**config.mk**
```make
export PLATFORM = asap7
export DESIGN_NAME = pipe_hazard_unit
export DESIGN_NICKNAME = d
export VERILOG_FILES = /design/src/rtl/pipe_hazard_unit.sv
export SDC_FILE = /design/constraint.sdc
export NUM_CORES = 1
export LEC_CHECK = 0
export BUFFER_PORTS_ARGS = -buffer_cell BUFx2_ASAP7_75t_R
export CORE_MARGIN = 0.5
export CORE_UTILIZATION = 49
export CORNER = TC
export DETAILED_ROUTE_END_ITERATION = 16
export PLACE_DENSITY = 0.78
export SETUP_SLACK_MARGIN = 5.0
export SLEW_MARGIN = 30
export SYNTH_ARGS = -nofsm -noshare
export SYNTH_HDL_FRONTEND = slang
export SYNTH_SLANG_ARGS = --single-unit
```
**constraint.sdc**
```tcl
# times in ps, capacitances in fF
create_clock -name clk -period 320 [get_ports clk]
set_clock_uncertainty 15 [all_clocks]
set_input_delay 96 -clock clk [delete_from_list [all_inputs] [get_ports clk]]
set_output_delay 96 -clock clk [all_outputs]
set_load 2 [all_outputs]
```
**src/rtl/pipe_hazard_unit.sv**
```systemverilog
// pipe_hazard_unit: load-use stall, jump flush and ID-stage forwarding control
// with a private MEM/WB shadow of write-back destinations.
`default_nettype none

module pipe_hazard_unit #(
    parameter int CNT_W = 16
) (
    input  logic             clk,
    input  logic             clrn,
    input  logic [4:0]       IDrs,
    input  logic [4:0]       IDrt,
    input  logic             IDuseRs,
    input  logic             IDuseRt,
    input  logic             EXwreg,
    input  logic             EXm2reg,
    input  logic [4:0]       EXwn,
    input  logic [1:0]       EXjumpType,
    input  logic             EXbranchTaken,
    output logic             stall,
    output logic             bubble,
    output logic             flush,
    output logic [1:0]       IDfwdA,
    output logic [1:0]       IDfwdB,
    output logic [CNT_W-1:0] stallCount,
    output logic [CNT_W-1:0] flushCount
);

    typedef enum logic [1:0] {
        RUN     = 2'd0,
        LDSTALL = 2'd1,
        FLUSH   = 2'd2
    } state_t;

    localparam logic [CNT_W-1:0] CNT_ONE = CNT_W'(1);

    state_t           state, state_next;
    logic             mem_wreg, mem_m2reg, wb_wreg;
    logic [4:0]       mem_wn, wb_wn;
    logic [CNT_W-1:0] stall_cnt, flush_cnt;

    logic ex_hit_rs, ex_hit_rt, mem_hit_rs, mem_hit_rt, wb_hit_rs, wb_hit_rt;
    logic load_use, jump_kill;

    assign ex_hit_rs  = EXwreg   && (EXwn   == IDrs) && (IDrs != 5'd0);
    assign ex_hit_rt  = EXwreg   && (EXwn   == IDrt) && (IDrt != 5'd0);
    assign mem_hit_rs = mem_wreg && (mem_wn == IDrs) && (IDrs != 5'd0);
    assign mem_hit_rt = mem_wreg && (mem_wn == IDrt) && (IDrt != 5'd0);
    assign wb_hit_rs  = wb_wreg  && (wb_wn  == IDrs) && (IDrs != 5'd0);
    assign wb_hit_rt  = wb_wreg  && (wb_wn  == IDrt) && (IDrt != 5'd0);

    assign load_use  = EXm2reg && ((IDuseRs && ex_hit_rs) || (IDuseRt && ex_hit_rt));
    assign jump_kill = ((EXjumpType == 2'b01) && EXbranchTaken) || EXjumpType[1];

    // WB producers are covered by the register file's write-before-read.
    function automatic logic [1:0] fwd_sel(input logic use_r, input logic ex_hit,
                                           input logic ex_load, input logic mem_hit,
                                           input logic mem_load, input logic wb_hit);
        if (!use_r)                 return 2'b00;
        else if (ex_hit && !ex_load) return 2'b01;
        else if (mem_hit)            return mem_load ? 2'b11 : 2'b10;
        else if (wb_hit)             return 2'b00;
        else                         return 2'b00;
    endfunction

    always_comb begin
        state_next = RUN;
        stall      = 1'b0;
        bubble     = 1'b0;
        flush      = 1'b0;
        IDfwdA     = 2'b00;
        IDfwdB     = 2'b00;
        if (clrn) begin
            IDfwdA = fwd_sel(IDuseRs, ex_hit_rs, EXm2reg, mem_hit_rs, mem_m2reg, wb_hit_rs);
            IDfwdB = fwd_sel(IDuseRt, ex_hit_rt, EXm2reg, mem_hit_rt, mem_m2reg, wb_hit_rt);
            if (jump_kill) begin
                flush      = 1'b1;
                bubble     = 1'b1;
                state_next = FLUSH;
            end else if (load_use) begin
                stall      = 1'b1;
                bubble     = 1'b1;
                state_next = LDSTALL;
            end
        end
    end

    // The jump in EX keeps its own write (jal); only younger instructions die.
    always_ff @(posedge clk) begin
        if (!clrn) begin
            state     <= RUN;
            mem_wreg  <= 1'b0;
            mem_m2reg <= 1'b0;
            mem_wn    <= 5'd0;
            wb_wreg   <= 1'b0;
            wb_wn     <= 5'd0;
            stall_cnt <= '0;
            flush_cnt <= '0;
        end else begin
            state     <= state_next;
            mem_wreg  <= EXwreg;
            mem_m2reg <= EXm2reg;
            mem_wn    <= EXwn;
            wb_wreg   <= mem_wreg;
            wb_wn     <= mem_wn;
            if ((state == LDSTALL) && (stall_cnt != '1))
                stall_cnt <= stall_cnt + CNT_ONE;
            if ((state == FLUSH) && (flush_cnt != '1))
                flush_cnt <= flush_cnt + CNT_ONE;
        end
    end

    // Visible counts include the event class held in state this cycle.
    assign stallCount = ((state == LDSTALL) && (stall_cnt != '1)) ? stall_cnt + CNT_ONE : stall_cnt;
    assign flushCount = ((state == FLUSH)   && (flush_cnt != '1)) ? flush_cnt + CNT_ONE : flush_cnt;

endmodule

`default_nettype wire

```
Yosys cells after proc, flatten, opt, wreduce, memory -nomap -nowiden
Index checks and enable logic that the tools add are counted.
{"block": "classes", "n_eq_ne": 9, "reduce_logical": 22, "n_addsub": 2, "bitwise_logic": 1, "muxes": 20}
{"op": "16-bit by 1-bit adder with 16-bit output (second input constant)", "count": 2}
{"op": "16-bit two-way mux", "count": 2}
{"op": "16-bit inequality test (second input constant)", "count": 2}
{"op": "5-bit == test", "count": 4}
{"op": "2-bit two-way mux", "count": 9}
{"op": "1-bit logical AND", "count": 16}
{"op": "5-bit nonzero test", "count": 2}
{"op": "1-bit two-way mux", "count": 9}
{"op": "2-bit by 1-bit == test with 1-bit output (second input constant)", "count": 2}
{"op": "2-bit == test (second input constant)", "count": 1}
{"op": "1-bit logical OR", "count": 2}
{"op": "2-bit OR reduction", "count": 1}
{"op": "1-bit logical NOT", "count": 1}
{"op": "1-bit inverter", "count": 1}
{"block": "totals", "word_cells": 61, "output_inout_bits": 39, "inputBits": 24, "ff_bits": 41}

Longest topological paths before layout
Gate-level depths: netlist (run 1).
{"block": "logic_depth", "depth_word": 9, "mapped_depth": 6, "ltp_nobuf": 5}

Least setup slack after synthesis (run 1)
No wires, ideal clock.
{"block": "synth_path", "kind": "register to output", "startpoint": "register flush_cnt[3]", "endpoint": "output port flushCount[12]", "stages_incl_launch_ff": 5, "arrival_time_ps": 252.7, "slack_ps": -43.7, "path_buffers": 0, "path_cell_list": "DFFHQNx1 -> OR5x1 -> OR3x1 -> OR5x1 -> XOR2x2"}
{"block": "synth_between", "elab_chain_cells": 3, "elab_cells_between_ends": 4}
{"item": "start, declared", "line": "39", "text": "logic [CNT_W-1:0] stall_cnt, flush_cnt;"}
{"item": "start signal, assigned", "line": "108", "text": "flush_cnt <= flush_cnt + CNT_ONE;"}
{"item": "branches (longest 2 deep; another with 16-bit by 1-bit adder with 16-bit output)"}
{"item": "16-bit two-way mux *"}
{"item": "end, declared", "line": "25", "text": "output logic [CNT_W-1:0] flushCount"}
Every way passes the cells marked *.

Final worst setup path (run 1)
{"block": "layout_path", "startpoint": "register flush_cnt[4]", "endpoint": "output port flushCount[11]"}
Same word-level chain as after synthesis.

==> run metrics, run 1 <==
outcome=complete, but fails checks; violated checks=setup timing; internal power=roughly 0.00021 W; Adder-Cell Fraction of Synth Area=0; nets@finish=about 400; Worst Setup SP=flush_cnt[4]$_SDFF_PN0_; Initial Util=0.505; final wirelength=665 um; CTS Hold Bufs=0; ANT cells=0; synth warn=1; vias in the first global route=2757; CTS tree=built; Sw Ratio=0.249; top-area cell type share of the netlist area=0.356; Die ar.=~86 um^2; I/O Buffers=62; CP required=between 200 and 250 ps; cell count after synthesis=246; worst r2r src=flush_cnt[3]$_SDFF_PN0_; max-cap viol count=0; worst-skew pair later-pin latency=~56 ps; Max VDD drop=a little under 0.002 V; placer congestion estimate=between 0.5 and 0.6; clk sinks=41; largest family of logic cells by synthesized area=simple AND/OR/NAND/NOR gates; CP Launch Type=register; Fin Setup TNS=-3428 ps; wire length per cell=between 1.5 and 2 um; Clock Pin Slew Worst Setup and Hold Paths=40 ps; endpoints failing setup=38; Worst slew margin=0.721; Gate power share=0.158; count of cell types in the netlist=26; DR pass1 iterations=2; core region area=approximately 66 um^2; fin crit period=434 ps; crit share post-route=1.36; min-delay worst type=in2reg; DRT iter0 DRCs=53; Max Buffers Root-to-Sink=2; Slew @ Worst Pin=between 80 and 90 ps; crit path DAT=around 320 ps; worst r2r dst=flush_cnt[11]$_SDFF_PN0_; final worst setup slack=-114 ps; TritonCTS Buffers=5; r2r setup slk=between 10 and 15 ps; Total Power=between 0.0002 and 0.0003 W; die height=around 9.3 um; die span in x=roughly 9.3 um; final hold violations=0; cell depth of the worst hold path=2; Lkg Pwr=about 58 nW; top-count cell post-synth=DFFHQNx1; worst reg2reg path depth=6; post-synth net total=270; Worst Setup End Kind=output pin; dpl hpwl=513 um; vias per cell=~6; FF+latch count, synth=between 40 and 50; gr ovfl total=0; Area contributors post-synth=DFFHQNx1 (36%), XOR2x2 (12%), AND2x2 (10%); Seq/Total Area, Yosys=0.356; antenna-violating nets left=0; post-synthesis compound-gate area fraction=0.0812; row count=30; Reg power frac=0.547; post-synthesis simple-gate area fraction=0.344; Worst Path Max Fanout=5; Endpoint, Worst Hold=mem_wn[3]$_SDFF_PN0_; mean area per synthesized cell=between 0.1 and 0.15 um^2; htree depth=2; P&R area growth vs syn=46.9%; min-delay src=EXwn[3]; fraction of layout cells with a size suffix above 1=0.617; fmax=about 2300 MHz; first-pass GRT wire length=between 1000 and 1500 um; largest net degree at the start of global routing=37; P_sw=0.0000699 W; post-synthesis xor/xnor area fraction=0.182; Async SR Flop Fraction=0; IO Pins=63; synth cell count leaders=DFFHQNx1 (41), AND2x2 (40), XOR2x2 (25); mapped cell area=33.6 um^2; pwr dens=approximately 5700 nW/um^2; drt drc=0; RSZ-0062 raised after global routing=true; clock share of power=0.295; GRT Overall Usage=0.0990; total number of vias=2678; max-slew violations=0; ys flop type=DFFHQNx1; Post-Place Setup Slack=-76.8 ps; leading area contributor after synthesis=DFFHQNx1; Root Buffer=BUFx2; WS Path Type=reg2out
==> layout make-up <==
cell class / count / area [um^2]
Clock buffer: 6 / 0.569
Clock inverter: 2 / 0.146
Fill cell: 322 / 17.2
Inverter: 17 / 0.773
Multi-Input combinational cell: 181 / 21.1
Sequential cell: 41 / 12.0
Tap cell: 60 / 1.75
Timing Repair Buffer: 134 / 13.0
==> through the flow <==
step	hold WS, ps	cells	instance area, um^2	utilization
2_1_floorplan	39.8	246	34.0	-
3_3_place_gp	51.9	423	45.3	0.682
3_5_place_dp	54.2	423	45.3	0.682
4_1_cts	36.7	437	48.2	0.725
5_1_grt	33.2	441	49.3	0.742
6_report	38.1	441	49.3	0.742
==> worst max-delay path by stage <==
| stage | endpoint | slack, ps | depth (start not counted) |
|---|---|---|---|
| after floorplan | flushCount[12] | -41 | 4 |
| after global placement | stall | -75 | 7 |
| after detailed placement | stall | -77 | 7 |
| final | flushCount[11] | -114 | 5 |
| after CTS | flushCount[11] | -115 | 5 |
| after global routing | flushCount[11] | -126 | 5 |
==> state kept, by name (all words and copies together), names as in the netlist <==
register,count
flush_cnt,16
mem_m2reg,1
mem_wn,5
mem_wreg,1
stall_cnt,16
state,2
==> metal layers <==
layer,routed length [um],GRT usage,share of wire
M7,0,0,0
M6,0,0,0
M4,38,0.0265,0.057
M5,33,0.0394,0.050
M2,238,0.196,0.36
M3,354,0.216,0.53
==> timing repair <==
action,4_1_cts,5_1_grt
pin swaps,52,32
setup endpoints to repair,38,39
setup buffers,6,4
resized for setup,69,16
==> power by group through the flow <==
| stage | clock (W) | combinational (W) | sequential (W) |
|---|---|---|---|
| 2_1_floorplan | 0 | 0.0000236 | 0.000161 |
| 3_3_place_gp | 0 | 0.0000386 | 0.000160 |
| 3_5_place_dp | 0 | 0.0000390 | 0.000160 |
| 4_1_cts | 0.0000848 | 0.0000422 | 0.000154 |
| 5_1_grt | 0.0000891 | 0.0000460 | 0.000154 |
| 6_report | 0.0000829 | 0.0000445 | 0.000154 |
==> critical path, cell delays in order (launching register included) <==
cell	delay [ps]
DFFHQNx1	61
OR5x1	58
OR3x1	44
OR4x1	45
XOR2x2	40
BUFx3	19
==> cells by family after synthesis <==
family                 count (synthesis)
flip-flops                            41
AND/OR/NAND/NOR                      119
XOR/XNOR                              38
AO/OA/AOI/OAI                         24
buffers and inverters                 24
==> cells in the final DEF (no fill, tap or decap), drive strengths merged <==
cell    instances
AO32            3
NAND2           7
AND4            3
INV            19
OR4            15
AND3           11
OA222           1
OAI21           4
NOR2           10
OA21            1
AOI21           6
AOI22           1
AND5            6
AOI211          1
XOR2           25
OR2             1
XNOR2          13
OR5             8
AND2           43
NOR3            3
BUF           140
NAND3           1
OR3            11
DFFHQN         41
AO21            7
Power figures use the tool's default switching activity.
==> run 2, diff against run 1 <==
--- a/config.mk
+++ b/config.mk
@@ -7,10 +7,10 @@
 export LEC_CHECK = 0
 export BUFFER_PORTS_ARGS = -buffer_cell BUFx2_ASAP7_75t_R
 export CORE_MARGIN = 0.5
-export CORE_UTILIZATION = 49
+export CORE_UTILIZATION = 59
 export CORNER = TC
 export DETAILED_ROUTE_END_ITERATION = 16
-export PLACE_DENSITY = 0.78
+export PLACE_DENSITY = 0.87
 export SETUP_SLACK_MARGIN = 5.0
 export SLEW_MARGIN = 30
 export SYNTH_ARGS = -nofsm -noshare
==> constraint.sdc (replaced) <==
# times in ps, capacitances in fF
create_clock -name clk -period 557 [get_ports clk]
set_clock_uncertainty 15 [all_clocks]
set_input_delay 167.1 -clock clk [delete_from_list [all_inputs] [get_ports clk]]
set_output_delay 167.1 -clock clk [all_outputs]
set_load 2 [all_outputs]
==> run metrics, run 2 (synthesized netlist as in run 1, its figures left out) <==
clk sinks=41 (unchanged); final hold violations=0 (unchanged); Lkg Pwr=38.0 nW (was 58.5 nW); fin crit period=546 ps; Initial Util=0.618 (was 0.505); die height=8.54 um (was 9.28 um); endpoints failing setup=0 (was 38); cts repair resizes=0 (was 69); I/O Buffers=62 (unchanged); total number of vias=2359 (was 2678); IO Pins=63 (unchanged); final worst setup slack=10.6 ps (was -114 ps); final wirelength=546 um (was 665 um); htree depth=2 (unchanged); gr ovfl total=0 (unchanged); largest net degree at the start of global routing=22 (was 37); Root Buffer=BUFx2 (unchanged); Slew @ Worst Pin=85.1 ps (was 89.2 ps); Post-CTS Setup Repair Bufs=0 (was 6); outcome=complete, no violations (was complete, but fails checks); wire length per cell=1.50 um (was 1.51 um); dpl hpwl=436 um (was 513 um); CTS tree=built (unchanged); Max VDD drop=0.00120 V (was 0.00195 V); pwr dens=4030 nW/um^2 (was 5700 nW/um^2); antenna-violating nets left=0 (unchanged); M4 WL post-DR=36 um (was 38 um); Max Buffers Root-to-Sink=2 (unchanged); min-delay worst type=reg2reg (was in2reg); TritonCTS Buffers=5 (unchanged); ANT cells=0 (unchanged); Hold WS=44.4 ps (was 38.1 ps); die span in x=8.54 um (was 9.28 um); GRT Overall Usage=0.101 (was 0.0990); Final Util=0.740 (was 0.742); WS Path Type=in2out (was reg2out); crit share post-route=0.981; vias in the first global route=2328 (was 2757); Worst slew margin=0.734 (was 0.721); commonest non-fill, non-tap cell in the layout=BUFx2 (was BUFx3); vias per cell=6.46 (was 6.07); fill count=296 (was 322); fraction of layout cells with a size suffix above 1=0.502 (was 0.617); WL M2=195 um (was 238 um); most frequent cells in the layout=BUFx2 (68), DFFHQNx1 (41), AND2x2 (40) (was BUFx3 (98), DFFHQNx1 (41), AND2x2 (39)); max-cap viol count=0 (unchanged); max-slew violations=0 (unchanged); P&R area growth vs syn=19.7% (was 46.9%); Clock Pin Slew Worst Setup and Hold Paths=37 ps (was 40 ps); worst-skew pair later-pin latency=54 ps (was 56 ps); DR pass1 iterations=2 (unchanged); CP Launch Type=input pin (was register); row count=27 (was 30); crit path DAT=364 ps (was 323 ps); nets@finish=334 (was 404); r2r setup slk=243 ps (was 13 ps); Die ar.=73.0 um^2 (was 86.1 um^2); first-pass GRT wire length=907 um (was 1110 um); Worst Path Max Fanout=3 (was 5); Worst Setup End Kind=output pin (unchanged); RSZ-0062 raised after global routing=false (was true); DRT iter0 DRCs=40 (was 53); core region area=54.3 um^2 (was 66.5 um^2); Fin Setup TNS=0 ps (was -3428 ps); placer congestion estimate=0.517 (was 0.539); biggest regs=flush_cnt x16, stall_cnt x16, mem_wn x5 (unchanged); routed wire length on M3=287 um (was 354 um); CP required=375 ps (was 209 ps); fmax=between 1500 and 2000 MHz; drt drc=0 (unchanged); CTS Hold Bufs=0 (unchanged); Post-Place Setup Slack=12.1 ps (was -76.8 ps)
==> run 2: cell types whose count changed in the layout (fill, tap and decap cells not counted), sizes merged <==
cell,change
INV,-2
BUF,-68
==> run 2: metrics by stage <==
stage / area, um^2 / instances / power (W)
floorplan: 33.6 / 246 / 0.000106
global placement: 39.3 / 357 / 0.000112
detailed placement: 39.3 / 357 / 0.000112
CTS: 40.2 / 365 / 0.000163
global route: 40.2 / 365 / 0.000166
finish: 40.2 / 365 / 0.000162
==> run 2: cell type report <==
cell class / instances / area (um^2) / area share
multi-input cells: 181 / 20.4 / 0.507
repair buffers: 64 / 4.69 / 0.117
well taps: 54 / 1.57 / 0.0392
flip-flops and latches: 41 / 12.0 / 0.298
inverters: 17 / 0.744 / 0.0185
clock buffers: 8 / 0.846 / 0.0210
==> run 2: path summary, 6_finish.rpt <==
path / to / cells after the start / start
max: stall / 7 / EXwn[1]
min reg2reg: stall_cnt[15]$_SDFF_PN0_ / 1 / stall_cnt[15]$_SDFF_PN0_
max reg2reg: flush_cnt[11]$_SDFF_PN0_ / 5 / flush_cnt[0]$_SDFF_PN0_
min: stall_cnt[15]$_SDFF_PN0_ / 1 / stall_cnt[15]$_SDFF_PN0_
==> run 2: where the power goes <==
part	switching [W]	total [W]	leakage, nW	internal (W)
registers	0.00000149	0.0000889	9.05	0.0000874
logic	0.00000827	0.0000194	28.0	0.0000111
clock network	0.0000276	0.0000535	1.02	0.0000259
total	0.0000374	0.000162	38.0	0.000124
==> run 2: metal layers <==
| metal | share of wire | global-route usage | vias up |
|---|---|---|---|
| M3 | 0.53 | 0.214 | 122 |
| M1 | - | - | 980 |
| M4 | 0.066 | 0.0302 | 46 |
| M7 | 0 | 0 | - |
| M2 | 0.36 | 0.206 | 1211 |
| M5 | 0.046 | 0.0365 | 0 |
| M6 | 0 | 0 | 0 |
==> run 2: critical path, cell delays in order <==
cell and delay [ps]:
BUFx2 19, XNOR2x2 30, AND2x2 20, AND5x1 46, AO32x1 33, AND3x1 27, BUFx2 22
==> run 3, diff against run 2 <==
==> constraint.sdc (replaced) <==
# times in ps, capacitances in fF
create_clock -name clk -period 557 [get_ports clk]
set_clock_uncertainty 15 [all_clocks]
set_input_delay 167.1 -clock clk [delete_from_list [all_inputs] [get_ports clk]]
set_output_delay 167.1 -clock clk [all_outputs]
set_load 0.5 [all_outputs]
==> run metrics, run 3 (synthesized netlist as in run 1, its figures left out) <==
CTS tree=built (unchanged); commonest non-fill, non-tap cell in the layout=BUFx2 (unchanged); final hold violations=0 (unchanged); fmax=1850 MHz (was 1830 MHz); cell depth of the worst hold path=1 (unchanged); DR pass1 iterations=2 (unchanged); max-slew violations=0 (unchanged); outcome=complete, no violations (unchanged); Max VDD drop=0.00112 V (was 0.00120 V); Slew @ Worst Pin=86.2 ps (was 85.1 ps); Post-CTS Setup Repair Bufs=0 (unchanged); Total Power=0.000149 W (was 0.000162 W); drt drc=0 (unchanged); final worst setup slack=15.7 ps (was 10.6 ps); nets@finish=333 (was 334); Max Buffers Root-to-Sink=2 (unchanged); total number of vias=2391 (was 2359); CTS Hold Bufs=0 (unchanged); Endpoint, Worst Hold=stall_cnt[15]$_SDFF_PN0_ (unchanged); Gate power share=0.126 (was 0.120); gr ovfl total=0 (unchanged); RSZ-0062 raised after global routing=false (unchanged); Root Buffer=BUFx2 (unchanged); Fin Setup TNS=0 ps (unchanged); r2r setup slk=241 ps (was 243 ps); DRT iter0 DRCs=45 (was 40); CP dominant cell by count=BUFx2 (unchanged); max-cap viol count=0 (unchanged); buffers plus inverters on the worst setup path=2 (unchanged); vias in the first global route=2382 (was 2328); Post-Place Setup Slack=17.2 ps (was 12.1 ps); Reg area=12.0 um^2 (unchanged); Max stage delay cell, worst path=AND5x1 (unchanged); CP required=375 ps (about the same); GRT Overall Usage=0.104 (was 0.101); largest stage delay on the critical path=45 ps (was 46 ps); fin crit period=541 ps (was 546 ps); final wirelength=560 um (was 546 um); IO Pins=63 (unchanged); internal power=0.000113 W (was 0.000124 W); worst reg2reg path depth=5 (unchanged); Die ar.=73.0 um^2 (unchanged); pwr dens=3730 nW/um^2 (was 4030 nW/um^2); worst-skew pair later-pin latency=54 ps (about the same); P&R area growth vs syn=18.5% (was 19.7%); Sw Ratio=0.242 (was 0.231); TritonCTS Buffers=5 (unchanged); ANT cells=0 (unchanged); Worst slew margin=0.731 (was 0.734); I/O Buffers=62 (unchanged); endpoints failing setup=0 (unchanged); Multi-input gate area=20.4 um^2 (unchanged); clk sinks=41 (unchanged); worst r2r dst=flush_cnt[11]$_SDFF_PN0_ (unchanged); dpl hpwl=451 um (was 436 um); clock share of power=0.275 (was 0.331); WS Path Type=in2out (unchanged); row count=27 (unchanged); worst r2r src=flush_cnt[3]$_SDFF_PN0_ (was flush_cnt[0]$_SDFF_PN0_); Worst Path Max Fanout=3 (unchanged); Worst Setup End Kind=output pin (unchanged); Hold WS=45.6 ps (was 44.4 ps); cts repair resizes=0 (unchanged); first-pass GRT wire length=942 um (was 907 um); crit path DAT=359 ps (was 364 ps); CP Cell Sequence=BUFx2 -> XNOR2x2 -> AND2x2 -> AND5x1 -> AO32x1 -> AND3x1 -> BUFx2 (unchanged); biggest regs=flush_cnt x16, stall_cnt x16, mem_wn x5 (unchanged); cell family with most CP delay=simple AND/OR/NAND/NOR gates (unchanged); placer congestion estimate=0.516 (was 0.517); Initial Util=0.618 (unchanged); dpl cells=356 (was 357); P_sw=0.0000359 W (was 0.0000374 W); Reg power frac=0.599 (was 0.549); min-delay src=stall_cnt[15]$_SDFF_PN0_ (unchanged); min-delay worst type=reg2reg (unchanged); die span in x=8.54 um (unchanged); Clock Pin Slew Worst Setup and Hold Paths=36 ps (was 37 ps); fraction of layout cells with a size suffix above 1=0.498 (was 0.502); CP Launch Type=input pin (unchanged); crit share post-route=0.972 (was 0.981); die height=8.54 um (unchanged); vias per cell=6.59 (was 6.46); fill count=301 (was 296); wire length per cell=1.54 um (was 1.50 um); htree depth=2 (unchanged); Lkg Pwr=37.5 nW (was 38.0 nW); most frequent cells in the layout=BUFx2 (68), DFFHQNx1 (41), AND2x2 (40) (unchanged); core region area=54.3 um^2 (unchanged); Layout Cells excl Fill=363 (was 365); antenna-violating nets left=0 (unchanged); largest net degree at the start of global routing=23 (was 22)
-- run 3: area by class of cell --
cell class,instances,area share
Clock buffer,7,0.0139
Multi-Input combinational cell,181,0.512
Tap cell,54,0.0396
Inverter,17,0.0187
Timing Repair Buffer,63,0.116
Sequential cell,41,0.300
-- run 3: worst max-delay path by stage --
stage | start | cells after the start | slack (ps) | to
finish | IDrt[2] | 7 | 16 | stall
global route | EXwn[2] | 7 | 13 | stall
CTS | IDrt[2] | 7 | 17 | stall
detailed placement | IDrt[2] | 7 | 17 | stall
global placement | EXwn[1] | 7 | 20 | stall
floorplan | EXwn[1] | 5 | 64 | stall
-- run 3: power by group through the flow --
stage / Clock [W] / Combinational (W) / Sequential (W)
2_1_floorplan: 0 / 0.0000128 / 0.0000924
3_3_place_gp: 0 / 0.0000184 / 0.0000928
3_5_place_dp: 0 / 0.0000187 / 0.0000929
4_1_cts: 0.0000415 / 0.0000187 / 0.0000890
5_1_grt: 0.0000438 / 0.0000195 / 0.0000890
6_report: 0.0000409 / 0.0000187 / 0.0000890
-- run 3: metal layers --
| metal | vias up | track usage | routed length (um) | part of all wire |
|---|---|---|---|---|
| M2 | 1239 | 0.210 | 197 | 0.35 |
| M6 | 0 | 0 | 0 | 0 |
| M5 | 0 | 0.0477 | 31 | 0.055 |
| M1 | 977 | - | - | - |
| M7 | - | 0 | 0 | 0 |
| M3 | 127 | 0.216 | 290 | 0.52 |
| M4 | 48 | 0.0338 | 41 | 0.073 |
-- run 3: stage by stage --
stage | area (um^2) | util
global route | 39.8 | 0.733
global placement | 39.2 | 0.722
floorplan | 33.6 | -
detailed placement | 39.2 | 0.722
finish | 39.8 | 0.733
CTS | 39.8 | 0.733
